### config.mk
export PLATFORM = ihp-sg13g2
export DESIGN_NAME = fpu_issue_ctrl
export DESIGN_NICKNAME = d
export VERILOG_FILES = /design/src/rtl/fpu_pkg.sv /design/src/rtl/fpu_op_classify.sv /design/src/rtl/fpu_issue_ctrl.sv
export SDC_FILE = /design/constraint.sdc
export NUM_CORES = 1
export LEC_CHECK = 0
export BUFFER_PORTS_ARGS = -buffer_cell sg13g2_buf_2
export CAP_MARGIN = 20
export CORE_ASPECT_RATIO = 1.4
export CORE_MARGIN = 17
export CORE_UTILIZATION = 50
export CTS_CLUSTER_SIZE = 5
export DETAILED_ROUTE_END_ITERATION = 7
export PLACE_DENSITY_LB_ADDON = 0.12
export SLEW_MARGIN = 25
export SYNTH_ARGS = -nofsm -noshare
export SYNTH_HDL_FRONTEND = slang
export SYNTH_HIERARCHICAL = 1
export SYNTH_SLANG_ARGS = --single-unit
### constraint.sdc
create_clock -name clk -period 4.7 [get_ports clk]
set_input_delay 0.94 -clock clk [delete_from_list [all_inputs] [get_ports clk]]
set_output_delay 0.94 -clock clk [all_outputs]
set_load 0.02 [all_outputs]
### src/rtl/fpu_pkg.sv
// Shared FP issue-control definitions: opcodes, funct5 codes, FPU select codes,
// latency classes and the dynamic rounding-mode marker.
package fpu_pkg;

  localparam logic [6:0] OP_FP  = 7'b1010011;
  localparam logic [6:0] OP_FLW = 7'b0000111;
  localparam logic [6:0] OP_FSW = 7'b0100111;

  localparam logic [4:0] F5_ADD    = 5'b00000;
  localparam logic [4:0] F5_SUB    = 5'b00001;
  localparam logic [4:0] F5_MUL    = 5'b00010;
  localparam logic [4:0] F5_DIV    = 5'b00011;
  localparam logic [4:0] F5_SQRT   = 5'b01011;
  localparam logic [4:0] F5_SGNJ   = 5'b00100;
  localparam logic [4:0] F5_MINMAX = 5'b00101;
  localparam logic [4:0] F5_CMP    = 5'b10100;
  localparam logic [4:0] F5_CVT_WS = 5'b11000;
  localparam logic [4:0] F5_CVT_SW = 5'b11010;
  localparam logic [4:0] F5_MV_XW  = 5'b11100;
  localparam logic [4:0] F5_MV_WX  = 5'b11110;

  localparam logic [4:0] SEL_FADD    = 5'd1;
  localparam logic [4:0] SEL_FSUB    = 5'd2;
  localparam logic [4:0] SEL_FMUL    = 5'd3;
  localparam logic [4:0] SEL_FDIV    = 5'd4;
  localparam logic [4:0] SEL_FSQRT   = 5'd5;
  localparam logic [4:0] SEL_FSGNJ   = 5'd6;
  localparam logic [4:0] SEL_FMINMAX = 5'd7;
  localparam logic [4:0] SEL_FCMP    = 5'd8;
  localparam logic [4:0] SEL_FCVT_WS = 5'd9;
  localparam logic [4:0] SEL_FCVT_SW = 5'd10;
  localparam logic [4:0] SEL_FMV_XW  = 5'd11;
  localparam logic [4:0] SEL_FMV_WX  = 5'd12;

  localparam logic [2:0] RM_DYN = 3'b111;

  typedef enum logic [2:0] {CLS_ADD, CLS_MUL, CLS_DIV, CLS_SQRT, CLS_MISC} fpu_cls_e;

  // Rounding modes 101..111 are reserved once dynamic selection is resolved.
  function automatic logic rm_valid(input logic [2:0] rm);
    return rm < 3'b101;
  endfunction

endpackage

### src/rtl/fpu_op_classify.sv
// Combinational OP-FP decode: latency class, FPU select, operand/destination
// register-file sides, resolved rounding mode and illegal detection.
module fpu_op_classify
  import fpu_pkg::*;
(
  input  logic [4:0] funct5_i,
  input  logic [2:0] rm_i,
  input  logic [2:0] frm_i,
  output fpu_cls_e   cls_o,
  output logic [4:0] sel_o,
  output logic       rs1_int_o,
  output logic       rs2_fp_o,
  output logic       dest_int_o,
  output logic [2:0] rm_o,
  output logic       illegal_o
);

  logic bad_f5;

  assign rm_o      = (rm_i == RM_DYN) ? frm_i : rm_i;
  assign illegal_o = bad_f5 || !rm_valid(rm_o);

  // funct5 lookup: class, select code and which register file each operand uses
  always_comb begin
    cls_o      = CLS_MISC;
    sel_o      = '0;
    rs1_int_o  = 1'b0;
    rs2_fp_o   = 1'b0;
    dest_int_o = 1'b0;
    bad_f5     = 1'b0;
    case (funct5_i)
      F5_ADD:    begin cls_o = CLS_ADD;  sel_o = SEL_FADD;    rs2_fp_o = 1'b1; end
      F5_SUB:    begin cls_o = CLS_ADD;  sel_o = SEL_FSUB;    rs2_fp_o = 1'b1; end
      F5_MUL:    begin cls_o = CLS_MUL;  sel_o = SEL_FMUL;    rs2_fp_o = 1'b1; end
      F5_DIV:    begin cls_o = CLS_DIV;  sel_o = SEL_FDIV;    rs2_fp_o = 1'b1; end
      F5_SQRT:   begin cls_o = CLS_SQRT; sel_o = SEL_FSQRT;   end
      F5_SGNJ:   begin sel_o = SEL_FSGNJ;   rs2_fp_o = 1'b1; end
      F5_MINMAX: begin sel_o = SEL_FMINMAX; rs2_fp_o = 1'b1; end
      F5_CMP:    begin sel_o = SEL_FCMP;    rs2_fp_o = 1'b1; dest_int_o = 1'b1; end
      F5_CVT_WS: begin sel_o = SEL_FCVT_WS; dest_int_o = 1'b1; end
      F5_CVT_SW: begin sel_o = SEL_FCVT_SW; rs1_int_o = 1'b1; end
      F5_MV_XW:  begin sel_o = SEL_FMV_XW;  dest_int_o = 1'b1; end
      F5_MV_WX:  begin sel_o = SEL_FMV_WX;  rs1_int_o = 1'b1; end
      default:   bad_f5 = 1'b1;
    endcase
  end

endmodule

### src/rtl/fpu_issue_ctrl.sv
// FP issue control: accepts decoded instructions, issues one FP op at a time to
// a multi-cycle FPU, tracks its destination and stalls decode on hazards.
module fpu_issue_ctrl
  import fpu_pkg::*;
#(
  parameter int unsigned LAT_ADD  = 2,
  parameter int unsigned LAT_MUL  = 3,
  parameter int unsigned LAT_DIV  = 12,
  parameter int unsigned LAT_SQRT = 16,
  parameter int unsigned LAT_MISC = 1,
  parameter int unsigned CNT_W    = 5
) (
  input  logic       clk,
  input  logic       reset,
  input  logic       in_valid,
  input  logic [6:0] in_op,
  input  logic [4:0] in_funct5,
  input  logic [2:0] in_rm,
  input  logic [4:0] in_rd,
  input  logic [4:0] in_rs1,
  input  logic [4:0] in_rs2,
  input  logic       in_uses_rs1,
  input  logic       in_uses_rs2,
  input  logic [2:0] frm,
  input  logic       flush,
  output logic       in_ready,
  output logic       illegal,
  output logic       fpu_start,
  output logic [4:0] selFPU,
  output logic       FPUAinSel,
  output logic [2:0] fpu_rm,
  output logic       busy,
  output logic       wb_valid,
  output logic [4:0] wb_rd,
  output logic       RegWriteF,
  output logic       RegWriteI
);

  localparam logic [0:0] S_IDLE = 1'b0;
  localparam logic [0:0] S_EXEC = 1'b1;

  logic [0:0]       state_q, state_d;
  logic [CNT_W-1:0] cnt_q, cnt_d;
  logic             start_q, start_d;
  logic             pend_v_q, pend_v_d;
  logic [4:0]       pend_rd_q, pend_rd_d;
  logic             pend_isint_q, pend_isint_d;
  logic [4:0]       sel_q, sel_d;
  logic             ain_q, ain_d;
  logic [2:0]       rm_q, rm_d;

  fpu_cls_e   cls;
  logic [4:0] cls_sel;
  logic       rs1_int, rs2_fp, dest_int, cls_illegal;
  logic [2:0] rm_res;
  logic [CNT_W-1:0] lat;

  fpu_op_classify u_classify (
    .funct5_i   (in_funct5),
    .rm_i       (in_rm),
    .frm_i      (frm),
    .cls_o      (cls),
    .sel_o      (cls_sel),
    .rs1_int_o  (rs1_int),
    .rs2_fp_o   (rs2_fp),
    .dest_int_o (dest_int),
    .rm_o       (rm_res),
    .illegal_o  (cls_illegal)
  );

  logic is_opfp, is_flw, is_fsw;
  assign is_opfp = (in_op == OP_FP);
  assign is_flw  = (in_op == OP_FLW);
  assign is_fsw  = (in_op == OP_FSW);

  assign busy      = (state_q == S_EXEC);
  assign wb_valid  = busy && (cnt_q == CNT_W'(1));
  assign RegWriteF = wb_valid && !pend_isint_q;
  assign RegWriteI = wb_valid && pend_isint_q;
  assign fpu_start = start_q;
  assign selFPU    = sel_q;
  assign FPUAinSel = ain_q;
  assign fpu_rm    = rm_q;
  assign wb_rd     = pend_rd_q;

  // x0 as an integer destination never creates a dependency.
  logic fp_pend, int_pend;
  assign fp_pend  = pend_v_q && !pend_isint_q;
  assign int_pend = pend_v_q && pend_isint_q && (pend_rd_q != '0);

  logic hit_rs1, hit_rs2, hit_rd;
  assign hit_rs1 = (in_rs1 == pend_rd_q);
  assign hit_rs2 = (in_rs2 == pend_rd_q);
  assign hit_rd  = (in_rd  == pend_rd_q);

  logic hazard, accept;

  // Hazard detection for the instruction in decode; the scoreboard still blocks during the wb cycle
  always_comb begin
    hazard = 1'b0;
    if (is_opfp) begin
      hazard = (busy && !wb_valid)
            || ( rs1_int && int_pend && hit_rs1)
            || (!rs1_int && fp_pend  && hit_rs1)
            || ( rs2_fp  && fp_pend  && hit_rs2)
            || (!dest_int && fp_pend && hit_rd);
    end else if (is_flw) begin
      hazard = (int_pend && hit_rs1) || (fp_pend && hit_rd);
    end else if (is_fsw) begin
      hazard = (int_pend && hit_rs1) || (fp_pend && hit_rs2);
    end else begin
      hazard = int_pend && ((in_uses_rs1 && hit_rs1) || (in_uses_rs2 && hit_rs2));
    end
  end

  // Illegal ops are consumed (ready) regardless of hazards so decode never deadlocks on them.
  assign illegal  = in_valid && is_opfp && cls_illegal;
  assign in_ready = !flush && (illegal || !hazard);
  assign accept   = in_valid && in_ready && is_opfp && !illegal;

  // Latency for the class being issued
  always_comb begin
    case (cls)
      CLS_ADD:  lat = CNT_W'(LAT_ADD);
      CLS_MUL:  lat = CNT_W'(LAT_MUL);
      CLS_DIV:  lat = CNT_W'(LAT_DIV);
      CLS_SQRT: lat = CNT_W'(LAT_SQRT);
      default:  lat = CNT_W'(LAT_MISC);
    endcase
  end

  // Next-state: countdown in EXEC, retire on wb, and a new issue (possibly back-to-back) overrides retire
  always_comb begin
    state_d      = state_q;
    cnt_d        = cnt_q;
    start_d      = 1'b0;
    pend_v_d     = pend_v_q;
    pend_rd_d    = pend_rd_q;
    pend_isint_d = pend_isint_q;
    sel_d        = sel_q;
    ain_d        = ain_q;
    rm_d         = rm_q;
    if (state_q == S_EXEC) begin
      cnt_d = cnt_q - CNT_W'(1);
      if (wb_valid) begin
        state_d  = S_IDLE;
        pend_v_d = 1'b0;
      end
    end
    if (accept) begin
      state_d      = S_EXEC;
      cnt_d        = lat;
      start_d      = 1'b1;
      pend_v_d     = 1'b1;
      pend_rd_d    = in_rd;
      pend_isint_d = dest_int;
      sel_d        = cls_sel;
      ain_d        = rs1_int;
      rm_d         = rm_res;
    end
  end

  // State registers with synchronous reset
  always_ff @(posedge clk) begin
    if (reset) begin
      state_q      <= S_IDLE;
      cnt_q        <= '0;
      start_q      <= 1'b0;
      pend_v_q     <= 1'b0;
      pend_rd_q    <= '0;
      pend_isint_q <= 1'b0;
      sel_q        <= '0;
      ain_q        <= 1'b0;
      rm_q         <= '0;
    end else begin
      state_q      <= state_d;
      cnt_q        <= cnt_d;
      start_q      <= start_d;
      pend_v_q     <= pend_v_d;
      pend_rd_q    <= pend_rd_d;
      pend_isint_q <= pend_isint_d;
      sel_q        <= sel_d;
      ain_q        <= ain_d;
      rm_q         <= rm_d;
    end
  end

endmodule

Word-level counts from Yosys, hierarchy flattened
Index checks and enable logic that the tools add are counted.
{"block": "op_classes", "add_sub_neg": 1, "mul": 0, "n_div": 0, "order_cmp": 1, "n_eq_ne": 22, "n_shift": 0, "n_mux": 20, "bitwise_logic": 0, "reduce_logical": 55}
{"cell": "4-bit one-hot mux with 12 select lines", "n": 1}
{"cell": "1-bit logical AND", "n": 27}
{"cell": "5-bit equality test (second input constant)", "n": 5}
{"cell": "5-bit one-hot mux with 4 select lines", "n": 1}
{"cell": "5-bit equality test", "n": 3}
{"cell": "1-bit 2-to-1 mux", "n": 14}
{"cell": "3-bit one-hot mux with 4 select lines", "n": 1}
{"cell": "12-bit OR reduction", "n": 1}
{"cell": "5-bit by 1-bit equality test with 1-bit output (second input constant)", "n": 2}
{"cell": "5-bit by 2-bit equality test with 1-bit output (second input constant)", "n": 2}
{"cell": "5-bit by 3-bit equality test with 1-bit output (second input constant)", "n": 2}
{"cell": "5-bit 2-to-1 mux", "n": 2}
{"cell": "1-bit logical OR", "n": 9}
{"cell": "1-bit logical NOT", "n": 8}
{"cell": "7-bit by 3-bit equality test with 1-bit output (second input constant)", "n": 1}
{"cell": "7-bit by 6-bit equality test with 1-bit output (second input constant)", "n": 1}
{"cell": "7-bit equality test (second input constant)", "n": 1}
{"cell": "7-bit OR reduction", "n": 1}
{"cell": "3-bit by 2-bit equality test with 1-bit output (second input constant)", "n": 2}
{"cell": "5-bit by 4-bit equality test with 1-bit output (second input constant)", "n": 1}
{"cell": "5-bit logical NOT", "n": 1}
{"cell": "5-bit nonzero test", "n": 1}
{"cell": "5-bit by 1-bit subtractor with 5-bit output (second input constant)", "n": 1}
{"cell": "2-bit nonzero test", "n": 2}
{"cell": "8 further kinds", "n": 9}
{"block": "totals", "regBits": 23, "latchBits": 0, "ram_bits": 0, "rom_bits": 0, "output_inout_bits": 21, "n_memories": 0}

Longest topological paths before layout
Gate-level depths: netlist of run 1.
{"block": "logic_depth", "ltp_word": 18, "ltp_mapped": 13, "depth_no_buf": 10}

Hierarchy
Netlist of run 1, hierarchy kept.
{"mod": "fpu_issue_ctrl", "instances": 1, "cells_each": 187, "area_each_um2": 2924.8, "seq_area_each_um2": 1126.7}
{"mod": "fpu_op_classify", "instances": 1, "cells_each": 54, "area_each_um2": 533.4, "seq_area_each_um2": 0.0}

Least setup slack after synthesis of run 1
No wires, ideal clock.
{"block": "synth_path", "path_type": "in2out", "start": "in in_funct5[3]", "end": "out in_ready", "arrival_ns": 1.823, "required_ns": 3.760, "slack_ns": 1.937, "path_stages": 7, "n_path_buf": 1, "path_cell_list": "buf_8 -> and2_2 -> and3_2 -> mux2_1 -> a21oi_2 -> and2_1 -> or3_1"}
{"block": "synth_via", "elab_chain_len": 13, "word_cells_on_any_way": 40}
{"item": "start, declared", "line_no": "fpu_issue_ctrl.sv:17", "source": "input logic [4:0] in_funct5,"}
{"item": "5-bit equality test", "line_no": "fpu_op_classify.sv:31", "source": "case (funct5_i)"}
{"item": "2-bit OR reduction (no line) *"}
{"item": "1-bit 2-to-1 mux *", "line_no": "fpu_op_classify.sv:31"}
{"item": "named net rs1_int", "line_no": "fpu_issue_ctrl.sv:54", "source": "logic rs1_int, rs2_fp, dest_int, cls_illegal;"}
{"item": "1-bit logical AND / 1-bit logical NOT (equally long branches)", "line_no": "fpu_issue_ctrl.sv:103, fpu_issue_ctrl.sv:104"}
{"item": "1-bit logical AND (on tied branches)", "line_no": "fpu_issue_ctrl.sv:103, fpu_issue_ctrl.sv:104"}
{"item": "1-bit logical OR / 1-bit logical AND (equally long branches)", "line_no": "fpu_issue_ctrl.sv:103, fpu_issue_ctrl.sv:104"}
{"item": "1-bit logical OR *", "line_no": "fpu_issue_ctrl.sv:104", "source": "|| (!rs1_int && fp_pend && hit_rs1)"}
{"item": "1-bit logical OR *", "line_no": "fpu_issue_ctrl.sv:105", "source": "|| ( rs2_fp && fp_pend && hit_rs2)"}
{"item": "1-bit logical OR *", "line_no": "fpu_issue_ctrl.sv:106", "source": "|| (!dest_int && fp_pend && hit_rd);"}
{"item": "1-bit 2-to-1 mux *", "line_no": "fpu_issue_ctrl.sv:101", "source": "if (is_opfp) begin"}
{"item": "1-bit logical NOT *", "line_no": "fpu_issue_ctrl.sv:118", "source": "assign in_ready = !flush && (illegal || !hazard);"}
{"item": "1-bit logical OR *", "line_no": "fpu_issue_ctrl.sv:118"}
{"item": "1-bit logical AND *", "line_no": "fpu_issue_ctrl.sv:118"}
{"item": "end, declared", "line_no": "fpu_issue_ctrl.sv:26", "source": "output logic in_ready,"}
Mark *: on every way through the listed nets, which the timed path passes. The rest lies on a longest branch.

Worst setup path in the final report of run 1
{"block": "layout_path", "start": "in in_funct5[4]", "end": "out in_ready"}
{"block": "layout_via", "word_cells_on_any_way": 40}
{"item": "5-bit by 1-bit equality test with 1-bit output (tied with other cells)", "line_no": "fpu_op_classify.sv:31"}
{"item": "12-bit OR reduction (no line) *"}
{"item": "1-bit 2-to-1 mux *", "line_no": "fpu_op_classify.sv:31"}
{"item": "1-bit logical OR *", "line_no": "fpu_op_classify.sv:21", "source": "assign illegal_o = bad_f5 || !rm_valid(rm_o);"}
{"item": "named net cls_illegal", "line_no": "fpu_issue_ctrl.sv:54"}
{"item": "1-bit logical AND *", "line_no": "fpu_issue_ctrl.sv:117", "source": "assign illegal = in_valid && is_opfp && cls_illegal;"}
{"item": "1-bit logical OR *", "line_no": "fpu_issue_ctrl.sv:118"}
{"item": "1-bit logical AND *", "line_no": "fpu_issue_ctrl.sv:118"}
Marked as above.

==> flow_summary.html, run 1 <==
<table>
<tr><th>Metric</th><th>Value</th></tr>
<tr><th colspan="2">Run status</th></tr>
<tr><td>Result of the run</td><td>finished, final reports clean</td></tr>
<tr><th colspan="2">Timing</th></tr>
<tr><td>Unrepaired setup endpoints after global routing</td><td>no</td></tr>
<tr><td>Tightest slew margin relative to the limit</td><td>0.8861</td></tr>
<tr><td>Clock period minus worst slack</td><td>3.082 ns</td></tr>
<tr><td>Setup Total Neg Slack</td><td>0 ns</td></tr>
<tr><td>Max Fclk</td><td>324.5 MHz</td></tr>
<tr><td>Total count of hold-check failures in the final report</td><td>0</td></tr>
<tr><td>Final Cycle Share</td><td>0.6556</td></tr>
<tr><td>Pins over their fanout limit</td><td>0</td></tr>
<tr><td>Transition time at the pin with the least slew margin</td><td>0.2857 ns</td></tr>
<tr><td>Final setup skew</td><td>0.005146 ns</td></tr>
<tr><td>Total count of max-transition violations in the final report</td><td>0</td></tr>
<tr><td>Final setup violation count</td><td>0</td></tr>
<tr><td>Worst setup slack after layout</td><td>1.618 ns</td></tr>
<tr><th colspan="2">Finish</th></tr>
<tr><td>Final design instance area without fill</td><td>4046 um^2</td></tr>
<tr><td>Proportion of layout cells with a drive suffix above 1</td><td>0.2219</td></tr>
<tr><td>Total of fill cells in the finished design</td><td>377</td></tr>
<tr><td>Antenna diodes</td><td>0</td></tr>
<tr><td>Nets</td><td>369</td></tr>
<tr><td>Filler-free cell count of the finished design</td><td>329</td></tr>
<tr><td>Area Overhead vs Synth</td><td>17.00%</td></tr>
<tr><th colspan="2">Synth</th></tr>
<tr><td>Count of distinct cell types in the synthesized netlist</td><td>34</td></tr>
<tr><td>Area of the mapped netlist</td><td>3458 um^2</td></tr>
<tr><td>Dominant cells by area after synthesis</td><td>dfrbpq_1, xor2_1, a21oi_1, buf_8, o21ai_1</td></tr>
<tr><td>Sequential element share of the synthesized area</td><td>0.3258</td></tr>
<tr><td>Proportion of netlist area held by the largest area contributor</td><td>0.3258</td></tr>
<tr><td>Cell type with the largest total area after synthesis</td><td>dfrbpq_1</td></tr>
<tr><td>Synthesized instance count</td><td>241</td></tr>
<tr><td>Mean post-synth cell area</td><td>14.35 um^2</td></tr>
<tr><td>Register bit total from synthesis</td><td>23</td></tr>
<tr><td>Number of warning messages in the yosys log</td><td>4</td></tr>
<tr><td>Ys flop type</td><td>dfrbpq_1</td></tr>
<tr><th colspan="2">Clocking</th></tr>
<tr><td>Number of levels the H-tree was split into</td><td>2</td></tr>
<tr><td>Post-CTS Setup Bufs</td><td>0</td></tr>
<tr><td>Clock insertion delay at the later pin of the skew report</td><td>0.19 ns</td></tr>
<tr><td>Post-cts repair resize count</td><td>0</td></tr>
<tr><td>Hold Buf Count CTS</td><td>0</td></tr>
<tr><td>Longest Clk Path Bufs</td><td>2</td></tr>
<tr><td>Cell chosen for the clock root</td><td>buf_4</td></tr>
<tr><td>Number of clock buffers inserted by TritonCTS</td><td>5</td></tr>
<tr><td>Num Clock Sinks</td><td>23</td></tr>
<tr><td>Clock transition at the registers of the reported paths</td><td>0.04 ns</td></tr>
<tr><td>CTS tree</td><td>done</td></tr>
<tr><th colspan="2">Critical path</th></tr>
<tr><td>Capturing element type of the critical path</td><td>output pin</td></tr>
<tr><td>Delay of the slowest cell on the worst path</td><td>0.16 ns</td></tr>
<tr><td>Required time at the endpoint of the critical path</td><td>3.76 ns</td></tr>
<tr><td>Worst path most repeated cell</td><td>o21ai_1</td></tr>
<tr><td>CP bufs+invs</td><td>3</td></tr>
<tr><td>Top fanout value on the critical path</td><td>8</td></tr>
<tr><td>Critical path type</td><td>in2out</td></tr>
<tr><td>Slowest stage cell, crit path</td><td>and2_2</td></tr>
<tr><td>Crit path cell chain</td><td>buf_2, buf_1, and2_2, a21oi_1, o21ai_1, o21ai_1, nand2_1, a22oi_1, o21ai_1, a21oi_1, or3_1, buf_2</td></tr>
<tr><td>CP delay by family, top</td><td>compound AO/OA/AOI/OAI gates</td></tr>
<tr><td>Sort of element at the start of the critical path</td><td>primary input</td></tr>
<tr><td>Crit path arrival time</td><td>2.14 ns</td></tr>
<tr><th colspan="2">Global route</th></tr>
<tr><td>Overall routing resource usage</td><td>0.07479</td></tr>
<tr><td>Initial antenna violation count</td><td>0</td></tr>
<tr><td>Largest net degree at the start of global routing</td><td>9</td></tr>
<tr><td>Via count of the first global-routing pass</td><td>1915</td></tr>
<tr><td>Global route overflow</td><td>0</td></tr>
<tr><td>Global-route wire length before repair</td><td>11730 um</td></tr>
<tr><th colspan="2">Placed design</th></tr>
<tr><td>Placer's final routability congestion estimate</td><td>0.4871</td></tr>
<tr><td>Dpl hpwl</td><td>5977 um</td></tr>
<tr><td>Placed cell areas</td><td>3968 um^2</td></tr>
<tr><td>Setup Slack @ Placement</td><td>1.624 ns</td></tr>
<tr><td>Number of placed instances, taps included</td><td>323</td></tr>
<tr><td>Input/output buffers</td><td>59</td></tr>
<tr><th colspan="2">Floorplanning</th></tr>
<tr><td>Area of the die</td><td>13810 um^2</td></tr>
<tr><td>I/O pin cnt</td><td>60</td></tr>
<tr><td>Number of placement rows</td><td>25</td></tr>
<tr><td>Effective utilization at floorplan</td><td>0.5258</td></tr>
<tr><td>Vert. Die Dim</td><td>132.4 um</td></tr>
<tr><td>Total core area</td><td>6577 um^2</td></tr>
<tr><td>Die W</td><td>104.3 um</td></tr>
<tr><td>Number of well taps</td><td>0</td></tr>
<tr><th colspan="2">Route</th></tr>
<tr><td>DRT antenna net count</td><td>0</td></tr>
<tr><td>Per-cell via count in the routed design</td><td>5.611</td></tr>
<tr><td>Number of DRC markers in iteration 0</td><td>149</td></tr>
<tr><td>Iteration count of the initial detailed-routing pass</td><td>4</td></tr>
<tr><td>Routed wire length</td><td>7231 um</td></tr>
<tr><td>Routed wire length per instance</td><td>21.98 um</td></tr>
<tr><td>Vias</td><td>1846</td></tr>
<tr><td>DRC violations left</td><td>0</td></tr>
<tr><th colspan="2">Pwr</th></tr>
<tr><td>Pwr per Cell Area</td><td>96.73 nW/um^2</td></tr>
<tr><td>Power, Total</td><td>391.4 uW</td></tr>
<tr><td>Maximum VDD drop</td><td>1.349 mV</td></tr>
<tr><td>Switching component of the power</td><td>68.18 uW</td></tr>
<tr><td>Internal power</td><td>323.0 uW</td></tr>
<tr><td>Switching portion of total power</td><td>0.1742</td></tr>
<tr><td>Proportion of power drawn by combinational gates</td><td>0.110</td></tr>
<tr><td>Clock power frac</td><td>0.216</td></tr>
<tr><td>Leak</td><td>0.1721 uW</td></tr>
<tr><td>Sequential fraction of design power</td><td>0.674</td></tr>
<tr><th colspan="2">Hold path</th></tr>
<tr><td>Worst hold-check path type</td><td>reg2reg</td></tr>
<tr><th colspan="2">Run</th></tr>
<tr><td>Maximum capacitance violations</td><td>0</td></tr>
</table>
==> final timing paths <==
check / start / endpoint / slack [ns] / depth (start not counted)
max: in_funct5[4] / in_ready / 1.62 / 12
min: fpu_rm[1]$_SDFFE_PP0P_ / fpu_rm[1]$_SDFFE_PP0P_ / 0.31 / 2
max reg2reg: wb_rd[1]$_SDFFE_PP0P_ / fpu_rm[0]$_SDFFE_PP0P_ / 3.12 / 8
min reg2reg: fpu_rm[1]$_SDFFE_PP0P_ / fpu_rm[1]$_SDFFE_PP0P_ / 0.31 / 2
==> synthesized netlist by cell type (all sizes together), types with 2 or more instances <==
library cell  instances
a21oi                28
nand4                19
xor2                 17
nor3                 11
mux2                  6
nand2b                9
and3                  4
inv                  15
a22oi                 3
o21ai                24
or2                   2
nand2                10
or3                   2
nand3                 5
xnor2                 3
nor4                  5
nor2                 17
nor2b                 8
dfrbpq               23
and2                  5
buf                  16
nand3b                5
==> power groups by stage <==
stage | clock, uW | sequential, uW | combinational [uW]
final | 84.4 | 264 | 43.0
after global placement | 0 | 268 | 41.7
after detailed placement | 0 | 268 | 42.4
after global routing | 94.9 | 263 | 47.9
after CTS | 87.5 | 264 | 42.6
after floorplan | 0 | 268 | 27.6
==> cells in the final DEF, fill, tap and decap left out, drive strengths merged, types with 6 or more instances in the layout <==
cell and count:
nor3 11, nand2b 9, xor2 17, nand4 19
nor2 17, buf 81, tiehi 23, mux2 6
nor2b 8, inv 16, nand2 10, a21oi 28
o21ai 24, dfrbpq 23
==> kinds of logic after synthesis <==
family / synth area share
AO/OA/AOI/OAI: 0.1516
XOR/XNOR: 0.08395
buffers and inverters: 0.1128
flip-flops: 0.3258
multiplexers: 0.03148
other: 0.004197
AND/OR/NAND/NOR: 0.2901
==> cell type report <==
| type | instances | area (um^2) | share of cell area |
|---|---|---|---|
| clock buffers | 5 | 72.58 | 0.01794 |
| flip-flops and latches | 23 | 1127 | 0.2785 |
| tie cells | 24 | 174.2 | 0.04305 |
| repair buffers | 76 | 658.6 | 0.1628 |
| inverters | 15 | 81.65 | 0.02018 |
| clock inverters | 1 | 5.443 | 0.001345 |
| multi-input cells | 185 | 1927 | 0.4762 |
==> stage by stage <==
step | util | hold WS [ns]
finish | 0.6152 | 0.3092
global route | 0.6152 | 0.3359
floorplan | - | 0.2901
CTS | 0.6152 | 0.3134
detailed placement | 0.6033 | 0.3013
global placement | 0.6033 | 0.2956
==> flip-flops by register name, summed over array words and instances, names as in the netlist <==
signal        count
FPUAinSel         1
fpu_rm            3
pend_isint_q      1
selFPU            5
fpu_start         1
wb_rd             5
busy              1
pend_v_q          1
cnt_q             5
==> metal layers <==
metal / vias up / wire length (um) / global-route usage / share of wire
Metal5: - / 0 / 0 / 0
Metal3: 40 / 2702 / 0.09992 / 0.37
Metal4: 0 / 152 / 0.0003477 / 0.021
Metal1: 1011 / - / - / -
Metal2: 795 / 4376 / 0.2128 / 0.61
==> worst min-delay path, cell delays in order, from the launching register on <==
cell and delay, ns:
dfrbpq_1 0.18, o21ai_1 0.04, a21oi_1 0.05
(Power assumes the default switching activity.)
==> inputs of run 2 (changes only) <==
--- a/config.mk
+++ b/config.mk
@@ -5,6 +5,7 @@
 export SDC_FILE = /design/constraint.sdc
 export NUM_CORES = 1
 export LEC_CHECK = 0
+export ABC_AREA = 1
 export BUFFER_PORTS_ARGS = -buffer_cell sg13g2_buf_2
 export CAP_MARGIN = 20
 export CORE_ASPECT_RATIO = 1.4
==> constraint.sdc (replaced) <==
create_clock -name clk -period 2.9 [get_ports clk]
set_input_delay 0.58 -clock clk [delete_from_list [all_inputs] [get_ports clk]]
set_output_delay 0.58 -clock clk [all_outputs]
set_load 0.02 [all_outputs]
==> run 2 against run 1 <==
Against the previous run: worst hold slack lost 0.015 ns; sequential power grew 62%; largest power group unchanged; largest cell class unchanged; combinational power grew 52%.
==> flow_summary.html, run 2 <==
<table>
<tr><th>Metric</th><th>Value</th></tr>
<tr><th colspan="2">Pwr</th></tr>
<tr><td>Leak</td><td>0.1715 uW (-0.31%)</td></tr>
<tr><td>Sequential fraction of design power</td><td>0.679 (+0.005)</td></tr>
<tr><td>Proportion of power drawn by combinational gates</td><td>0.104 (-0.006)</td></tr>
<tr><td>Clock power frac</td><td>0.217 (about the same)</td></tr>
<tr><td>Switching component of the power</td><td>108.6 uW (+59%)</td></tr>
<tr><td>Internal power</td><td>521.3 uW (+61%)</td></tr>
<tr><td>Maximum VDD drop</td><td>1.686 mV (+25%)</td></tr>
<tr><td>Switching portion of total power</td><td>0.1723 (-0.001898)</td></tr>
<tr><td>Pwr per Cell Area</td><td>152.2 nW/um^2 (+57%)</td></tr>
<tr><th colspan="2">Synth</th></tr>
<tr><td>Mean post-synth cell area</td><td>12.58 um^2 (-12%)</td></tr>
<tr><td>Ys flop type</td><td>dfrbpq_1</td></tr>
<tr><td>Register bit total from synthesis</td><td>23 (unchanged)</td></tr>
<tr><td>Synthesized instance count</td><td>277 (+15%)</td></tr>
<tr><td>Sequential element share of the synthesized area</td><td>0.3234 (-0.002376)</td></tr>
<tr><td>Area of the mapped netlist</td><td>3484 um^2 (+0.73%)</td></tr>
<tr><td>Count of distinct cell types in the synthesized netlist</td><td>29 (-15%)</td></tr>
<tr><td>Dominant cells by area after synthesis</td><td>dfrbpq_1, nand2_1, nor2_1, inv_1, o21ai_1</td></tr>
<tr><td>Cell type with the largest total area after synthesis</td><td>dfrbpq_1</td></tr>
<tr><td>Most instantiated cells after synthesis</td><td>nand2_1, inv_1, nor2_1, dfrbpq_1, o21ai_1</td></tr>
<tr><td>Proportion of netlist area held by the largest area contributor</td><td>0.3234 (-0.002376)</td></tr>
<tr><td>Most common cell in the netlist</td><td>nand2_1</td></tr>
<tr><td>Number of warning messages in the yosys log</td><td>4 (unchanged)</td></tr>
<tr><th colspan="2">Global route</th></tr>
<tr><td>GR Util Metal3</td><td>0.1020 (+0.002115)</td></tr>
<tr><td>Metal4 global-route usage</td><td>0 (-0.0003477)</td></tr>
<tr><td>Largest net degree at the start of global routing</td><td>9 (unchanged)</td></tr>
<tr><td>Global route overflow</td><td>0 (unchanged)</td></tr>
<tr><td>Global-route wire length before repair</td><td>10480 um (-11%)</td></tr>
<tr><td>Via count of the first global-routing pass</td><td>1876 (-2.0%)</td></tr>
<tr><td>Initial antenna violation count</td><td>0 (unchanged)</td></tr>
<tr><td>Global-route layer with the greatest usage</td><td>Metal2</td></tr>
<tr><td>Overall routing resource usage</td><td>0.06779 (-0.007001)</td></tr>
<tr><td>Global routing Metal2 resource utilization</td><td>0.1779 (-0.03488)</td></tr>
<tr><th colspan="2">Critical path</th></tr>
<tr><td>Delay of the slowest cell on the worst path</td><td>0.19 ns (+0.03 ns)</td></tr>
<tr><td>Launch instance of the worst register-to-register path</td><td>busy$_SDFF_PP0_</td></tr>
<tr><td>Reg-to-reg critical path endpoint</td><td>wb_rd[1]$_SDFFE_PP0P_</td></tr>
<tr><td>CP delay by family, top</td><td>simple AND/OR/NAND/NOR gates</td></tr>
<tr><td>Capturing element type of the critical path</td><td>output pin</td></tr>
<tr><td>Crit path cell chain</td><td>buf_2, nor2_2, nand3_1, nand2_2, nor2_2, nand2_2, nand2_2, nor2b_1, nor2_2, a21oi_1, buf_2</td></tr>
<tr><td>Worst R2R Path Depth</td><td>13 (+5)</td></tr>
<tr><td>Required time at the endpoint of the critical path</td><td>2.32 ns (-1.44 ns)</td></tr>
<tr><td>Slowest stage cell, crit path</td><td>nand3_1</td></tr>
<tr><td>Top fanout value on the critical path</td><td>6 (-2)</td></tr>
<tr><td>CP bufs+invs</td><td>2 (-1)</td></tr>
<tr><td>Sort of element at the start of the critical path</td><td>primary input</td></tr>
<tr><td>Critical path type</td><td>in2out</td></tr>
<tr><td>Slack of the worst reg-to-reg path</td><td>1.07 ns (-2.05 ns)</td></tr>
<tr><td>Crit path arrival time</td><td>1.55 ns (-0.59 ns)</td></tr>
<tr><th colspan="2">Timing</th></tr>
<tr><td>Setup Total Neg Slack</td><td>0 ns (unchanged)</td></tr>
<tr><td>Pins over their fanout limit</td><td>0 (unchanged)</td></tr>
<tr><td>Final Cycle Share</td><td>0.7351</td></tr>
<tr><td>Total count of max-transition violations in the final report</td><td>0 (unchanged)</td></tr>
<tr><td>Unrepaired setup endpoints after global routing</td><td>no</td></tr>
<tr><td>Max Fclk</td><td>469.1 MHz</td></tr>
<tr><td>Final setup violation count</td><td>0 (unchanged)</td></tr>
<tr><td>Tightest slew margin relative to the limit</td><td>0.8874 (+0.001326)</td></tr>
<tr><td>Clock period minus worst slack</td><td>2.132 ns</td></tr>
<tr><td>Total count of hold-check failures in the final report</td><td>0 (unchanged)</td></tr>
<tr><td>WHS</td><td>0.2944 ns (-0.01480 ns)</td></tr>
<tr><td>Final setup skew</td><td>0.004325 ns (-0.0008208 ns)</td></tr>
<tr><td>Transition time at the pin with the least slew margin</td><td>0.2824 ns (-0.003326 ns)</td></tr>
<tr><th colspan="2">Hold path</th></tr>
<tr><td>Min-Delay Endpoint</td><td>selFPU[0]$_SDFFE_PP0P_</td></tr>
<tr><td>Worst hold-check path type</td><td>reg2reg</td></tr>
<tr><td>Launch point of the worst hold path</td><td>selFPU[0]$_SDFFE_PP0P_</td></tr>
<tr><td>Number of cells on the worst hold path</td><td>2 (unchanged)</td></tr>
<tr><th colspan="2">Finish</th></tr>
<tr><td>Most frequent cells in the layout</td><td>buf_2, nand2_1, inv_1, nor2_1</td></tr>
<tr><td>Antenna diodes</td><td>0 (unchanged)</td></tr>
<tr><td>Area Overhead vs Synth</td><td>18.80%</td></tr>
<tr><td>Nets</td><td>405 (+9.8%)</td></tr>
<tr><td>Proportion of layout cells with a drive suffix above 1</td><td>0.2932 (+0.07127)</td></tr>
<tr><td>Most common cell after layout, fill and taps aside</td><td>buf_2</td></tr>
<tr><td>Total of fill cells in the finished design</td><td>383 (+1.6%)</td></tr>
<tr><th colspan="2">Run status</th></tr>
<tr><td>Result of the run</td><td>finished, final reports clean</td></tr>
<tr><th colspan="2">Route</th></tr>
<tr><td>DRC violations left</td><td>0 (unchanged)</td></tr>
<tr><td>Routed wire length per instance</td><td>18.14 um (-17%)</td></tr>
<tr><td>DRT antenna net count</td><td>0 (unchanged)</td></tr>
<tr><td>Number of DRC markers in iteration 0</td><td>66 (-56%)</td></tr>
<tr><td>Vias</td><td>1848 (+0.11%)</td></tr>
<tr><td>Routed wire length</td><td>6622 um (-8.4%)</td></tr>
<tr><td>Per-cell via count in the routed design</td><td>5.063 (-9.8%)</td></tr>
<tr><td>Iteration count of the initial detailed-routing pass</td><td>4 (unchanged)</td></tr>
<tr><th colspan="2">Floorplanning</th></tr>
<tr><td>Die W</td><td>104.5 um (+0.25%)</td></tr>
<tr><td>Area of the die</td><td>13880 um^2 (+0.53%)</td></tr>
<tr><td>Number of placement rows</td><td>25 (unchanged)</td></tr>
<tr><td>Effective utilization at floorplan</td><td>0.5260 (about the same)</td></tr>
<tr><td>Total core area</td><td>6623 um^2 (+0.69%)</td></tr>
<tr><td>I/O pin cnt</td><td>60 (unchanged)</td></tr>
<tr><td>Number of well taps</td><td>0 (unchanged)</td></tr>
<tr><td>Vert. Die Dim</td><td>132.8 um (+0.28%)</td></tr>
<tr><th colspan="2">Placed design</th></tr>
<tr><td>Input/output buffers</td><td>59 (unchanged)</td></tr>
<tr><td>Placer's final routability congestion estimate</td><td>0.4837 (-0.70%)</td></tr>
<tr><td>Dpl hpwl</td><td>5586 um (-6.5%)</td></tr>
<tr><th colspan="2">Clocking</th></tr>
<tr><td>Num Clock Sinks</td><td>23 (unchanged)</td></tr>
<tr><td>CTS tree</td><td>done</td></tr>
<tr><td>Number of levels the H-tree was split into</td><td>2 (unchanged)</td></tr>
<tr><td>Post-cts repair resize count</td><td>0 (unchanged)</td></tr>
<tr><td>Longest Clk Path Bufs</td><td>2 (unchanged)</td></tr>
<tr><td>Clock insertion delay at the later pin of the skew report</td><td>0.19 ns (about the same)</td></tr>
<tr><td>Cell chosen for the clock root</td><td>buf_4</td></tr>
<tr><td>Hold Buf Count CTS</td><td>0 (unchanged)</td></tr>
<tr><td>Number of clock buffers inserted by TritonCTS</td><td>5 (unchanged)</td></tr>
<tr><td>Post-CTS Setup Bufs</td><td>0 (unchanged)</td></tr>
<tr><td>Clock transition at the registers of the reported paths</td><td>0.04 ns (about the same)</td></tr>
<tr><th colspan="2">Run</th></tr>
<tr><td>Maximum capacitance violations</td><td>0 (unchanged)</td></tr>
</table>
[run 2: changes by cell type after synthesis, moves of 6 or more]
cell and change:
nand2_2 +9, nor2_2 +10, nor2_1 +14, nand3_1 +14, buf_8 -7, xor2_1 -11
nand2_1 +40, inv_1 +20, nand4_1 -16, nor3_1 -6, a21oi_1 -14, mux2_1 -6
a21oi_2 +9
[run 2: cell families (layout without fill, tap and decap cells)]
| family | after synthesis | after routing | share of synthesized area |
|---|---|---|---|
| compound gates | 46 | 46 | 0.1370 |
| flops | 23 | 23 | 0.3234 |
| xor+xnor | 13 | 13 | 0.05417 |
| buf+inv | 49 | 115 | 0.1219 |
| other cells | 2 | 24 | 0.004167 |
| simple gates | 144 | 144 | 0.3594 |
[run 2: stage by stage]
stage	instance area, um^2	setup WS, ns	total power (uW)	instances	utilization
6_report	4139	0.7682	630.0	365	0.6249
5_1_grt	4139	0.6281	652.8	365	0.6249
4_1_cts	4139	0.7664	633.5	365	0.6249
3_5_place_dp	4061	0.6045	498.4	359	0.6132
3_3_place_gp	4061	0.6667	497.5	359	0.6132
2_1_floorplan	3643	0.8871	469.2	299	-
[run 2: worst min-delay path: stages, from the launching register on]
cell      delay (ns)
dfrbpq_1        0.18
inv_1           0.03
a21oi_1         0.05
[run 2: final cells by class]
cell class / instances / area (um^2) / area share
flip-flops and latches: 23 / 1127 / 0.2722
multi-input cells: 203 / 1918 / 0.4634
tie cells: 24 / 174.2 / 0.04209
clock buffers: 5 / 72.58 / 0.01754
clock inverters: 1 / 5.443 / 0.001315
repair buffers: 67 / 593.3 / 0.1434
inverters: 42 / 248.6 / 0.06006
[run 2: how the worst max path moves through the flow]
| stage | from | to | slack (ns) | depth (start not counted) |
|---|---|---|---|---|
| after floorplan | in_funct5[2] | in_ready | 0.89 | 10 |
| after global placement | in_funct5[1] | wb_rd[2]$_SDFFE_PP0P_ | 0.67 | 14 |
| after detailed placement | in_funct5[3] | wb_rd[1]$_SDFFE_PP0P_ | 0.60 | 13 |
| after CTS | in_funct5[1] | in_ready | 0.77 | 10 |
| after global routing | in_funct5[3] | wb_rd[1]$_SDFFE_PP0P_ | 0.63 | 13 |
| final | in_funct5[3] | in_ready | 0.77 | 11 |
[run 2: routing by layer]
metal	vias to the layer above	routed length [um]
Metal1	1042	-
Metal2	782	3830
Metal3	24	2720
Metal4	0	70
Metal5	-	0
[run 2: power by group through the flow]
stage / Sequential (uW) / Combinational [uW] / Clock (uW)
after floorplan: 434 / 35.3 / 0
after global placement: 434 / 63.7 / 0
after detailed placement: 434 / 64.6 / 0
after CTS: 428 / 64.8 / 141
after global routing: 427 / 73.1 / 152
final: 428 / 65.4 / 137
==> inputs of run 3 (changes only) <==
==> constraint.sdc (replaced) <==
create_clock -name clk -period 2.09 [get_ports clk]
set_input_delay 0.418 -clock clk [delete_from_list [all_inputs] [get_ports clk]]
set_output_delay 0.418 -clock clk [all_outputs]
set_load 0.02 [all_outputs]
==> run 3 against run 2 <==
Against the previous run: sequential share of layout area shrank 0.32 points; clock skew grew 0.0038 ns; critical path type unchanged; critical endpoint unchanged; total power grew 39%; cell count grew 1.1%.
==> flow_summary.html, run 3 (same netlist as run 2, synthesis figures left out) <==
<table>
<tr><th>Metric</th><th>Value</th></tr>
<tr><th colspan="2">Floorplanning</th></tr>
<tr><td>Area of the die</td><td>13880 um^2 (unchanged)</td></tr>
<tr><td>I/O pin cnt</td><td>60 (unchanged)</td></tr>
<tr><td>Vert. Die Dim</td><td>132.8 um (unchanged)</td></tr>
<tr><td>Total core area</td><td>6623 um^2 (unchanged)</td></tr>
<tr><td>Die W</td><td>104.5 um (unchanged)</td></tr>
<tr><td>Number of placement rows</td><td>25 (unchanged)</td></tr>
<tr><td>Number of well taps</td><td>0 (unchanged)</td></tr>
<tr><td>Effective utilization at floorplan</td><td>0.5260 (unchanged)</td></tr>
<tr><th colspan="2">Timing</th></tr>
<tr><td>Setup Total Neg Slack</td><td>0 ns (unchanged)</td></tr>
<tr><td>Clock period minus worst slack</td><td>1.829 ns</td></tr>
<tr><td>Transition time at the pin with the least slew margin</td><td>0.2178 ns (-0.06461 ns)</td></tr>
<tr><td>Total count of hold-check failures in the final report</td><td>0 (unchanged)</td></tr>
<tr><td>Max Fclk</td><td>546.7 MHz</td></tr>
<tr><td>Pins over their fanout limit</td><td>0 (unchanged)</td></tr>
<tr><td>Unrepaired setup endpoints after global routing</td><td>no</td></tr>
<tr><td>Tightest slew margin relative to the limit</td><td>0.9132 (+0.02577)</td></tr>
<tr><td>Final Cycle Share</td><td>0.8752</td></tr>
<tr><td>Total count of max-transition violations in the final report</td><td>0 (unchanged)</td></tr>
<tr><td>Final setup violation count</td><td>0 (unchanged)</td></tr>
<tr><td>Final setup skew</td><td>0.008134 ns (+0.003809 ns)</td></tr>
<tr><th colspan="2">Clocking</th></tr>
<tr><td>Post-cts repair resize count</td><td>0 (unchanged)</td></tr>
<tr><td>CTS tree</td><td>done</td></tr>
<tr><td>Clock transition at the registers of the reported paths</td><td>0.05 ns (about the same)</td></tr>
<tr><td>Num Clock Sinks</td><td>23 (unchanged)</td></tr>
<tr><td>Longest Clk Path Bufs</td><td>2 (unchanged)</td></tr>
<tr><td>Cell chosen for the clock root</td><td>buf_4</td></tr>
<tr><td>Hold Buf Count CTS</td><td>0 (unchanged)</td></tr>
<tr><td>Post-CTS Setup Bufs</td><td>0 (unchanged)</td></tr>
<tr><td>Number of levels the H-tree was split into</td><td>2 (unchanged)</td></tr>
<tr><td>Clock insertion delay at the later pin of the skew report</td><td>0.19 ns (about the same)</td></tr>
<tr><td>Number of clock buffers inserted by TritonCTS</td><td>5 (unchanged)</td></tr>
<tr><th colspan="2">Placed design</th></tr>
<tr><td>Placer's final routability congestion estimate</td><td>0.4787 (-1.0%)</td></tr>
<tr><td>Dpl hpwl</td><td>5818 um (+4.2%)</td></tr>
<tr><td>Input/output buffers</td><td>59 (unchanged)</td></tr>
<tr><th colspan="2">Route</th></tr>
<tr><td>Total length of routed Metal3 wires</td><td>2789 um (+2.5%)</td></tr>
<tr><td>DRC violations left</td><td>0 (unchanged)</td></tr>
<tr><td>DRT antenna net count</td><td>0 (unchanged)</td></tr>
<tr><td>Routed wire length</td><td>6828 um (+3.1%)</td></tr>
<tr><td>Routed wire length per instance</td><td>18.50 um (+2.0%)</td></tr>
<tr><td>Metal4 Wirelength</td><td>123 um (+76%)</td></tr>
<tr><td>Vias</td><td>1903 (+3.0%)</td></tr>
<tr><td>Per-cell via count in the routed design</td><td>5.157 (+1.9%)</td></tr>
<tr><td>Post-route Metal2 wirelength</td><td>3914 um (+2.2%)</td></tr>
<tr><td>Iteration count of the initial detailed-routing pass</td><td>4 (unchanged)</td></tr>
<tr><td>Number of DRC markers in iteration 0</td><td>131 (+98%)</td></tr>
<tr><th colspan="2">Critical path</th></tr>
<tr><td>Crit path arrival time</td><td>1.41 ns (-0.14 ns)</td></tr>
<tr><td>Required time at the endpoint of the critical path</td><td>1.67 ns (-0.65 ns)</td></tr>
<tr><td>Top fanout value on the critical path</td><td>4 (-2)</td></tr>
<tr><td>Sort of element at the start of the critical path</td><td>primary input</td></tr>
<tr><td>Critical path type</td><td>in2out</td></tr>
<tr><td>Capturing element type of the critical path</td><td>output pin</td></tr>
<tr><th colspan="2">Run</th></tr>
<tr><td>Maximum capacitance violations</td><td>0 (unchanged)</td></tr>
<tr><th colspan="2">Finish</th></tr>
<tr><td>Area Overhead vs Synth</td><td>20.21%</td></tr>
<tr><td>Most common cell after layout, fill and taps aside</td><td>buf_2</td></tr>
<tr><td>Most frequent cells in the layout</td><td>buf_2, nand2_1, inv_1, nor2_1</td></tr>
<tr><td>Proportion of layout cells with a drive suffix above 1</td><td>0.3035 (+0.01037)</td></tr>
<tr><td>Nets</td><td>409 (+0.99%)</td></tr>
<tr><td>Antenna diodes</td><td>0 (unchanged)</td></tr>
<tr><td>Final standard cell utilization of the core</td><td>0.6323 (+0.007397)</td></tr>
<tr><th colspan="2">Global route</th></tr>
<tr><td>Global-route wire length before repair</td><td>11100 um (+5.8%)</td></tr>
<tr><td>Global route overflow</td><td>0 (unchanged)</td></tr>
<tr><td>Overall routing resource usage</td><td>0.07073 (+0.002938)</td></tr>
<tr><td>Largest net degree at the start of global routing</td><td>9 (unchanged)</td></tr>
<tr><td>Initial antenna violation count</td><td>0 (unchanged)</td></tr>
<tr><td>Via count of the first global-routing pass</td><td>1951 (+4.0%)</td></tr>
<tr><th colspan="2">Pwr</th></tr>
<tr><td>Leak</td><td>0.1662 uW (-3.1%)</td></tr>
<tr><td>Pwr per Cell Area</td><td>209.4 nW/um^2 (+38%)</td></tr>
<tr><td>Maximum VDD drop</td><td>2.333 mV (+38%)</td></tr>
<tr><th colspan="2">Hold path</th></tr>
<tr><td>Worst hold-check path type</td><td>reg2reg</td></tr>
<tr><th colspan="2">Run status</th></tr>
<tr><td>Result of the run</td><td>finished, final reports clean</td></tr>
</table>
-- run 3: changes by cell type in the layout (fill, tap and decap cells not counted), sizes merged --
| cell | delta |
|---|---|
| buf | +4 |
-- run 3: routing by layer --
layer | part of all wire | GRT usage
Metal4 | 0.018 | 0
Metal5 | 0 | 0
Metal3 | 0.41 | 0.1015
Metal2 | 0.57 | 0.1921
-- run 3: power breakdown --
group	switching, uW	internal, uW
logic	50.8	40.1
registers	0.230	593
clock network	102	89.9
-- run 3: area by class of cell --
| type | instances | area, um^2 |
|---|---|---|
| clock inverter | 1 | 5.443 |
| multi-input combinational | 203 | 1918 |
| sequential | 23 | 1127 |
| tie | 24 | 174.2 |
| clock buffer | 5 | 72.58 |
| inverter | 42 | 248.6 |
| fill | 390 | 2435 |
| timing repair buffer | 71 | 642.3 |
-- run 3: critical path, stage by stage --
cell and delay (ns):
buf_2 0.08, inv_1 0.05, nor2_1 0.05, nand2_1 0.07
nand2_1 0.09, nor2_2 0.07, nand2_2 0.05, nand2_2 0.03
nor2b_1 0.16, nor2_2 0.08, a21oi_1 0.13, buf_2 0.13
-- run 3: final timing paths --
kind                                             start                      to  slack [ns]  cells after the start
worst min register to register  selFPU[0]$_SDFFE_PP0P_  selFPU[0]$_SDFFE_PP0P_        0.29                      2
worst max register to register         busy$_SDFF_PP0_   wb_rd[1]$_SDFFE_PP0P_        0.39                     13
worst min-delay path            selFPU[0]$_SDFFE_PP0P_  selFPU[0]$_SDFFE_PP0P_        0.29                      2
worst max-delay path                      in_funct5[2]                in_ready        0.26                     12
-- run 3: per-stage QoR --
step           power, uW  instances  setup WS [ns]  hold slack, ns  cell area, um^2
5_1_grt            907.5        369        0.09736          0.3147             4188
6_report           876.9        369         0.2609          0.2924             4188
3_3_place_gp       691.3        363         0.1441          0.2788             4110
4_1_cts            882.4        369         0.2557          0.2960             4188
3_5_place_dp       691.9        363        0.09965          0.2830             4110
2_1_floorplan      651.0        299         0.4011          0.2997             3643
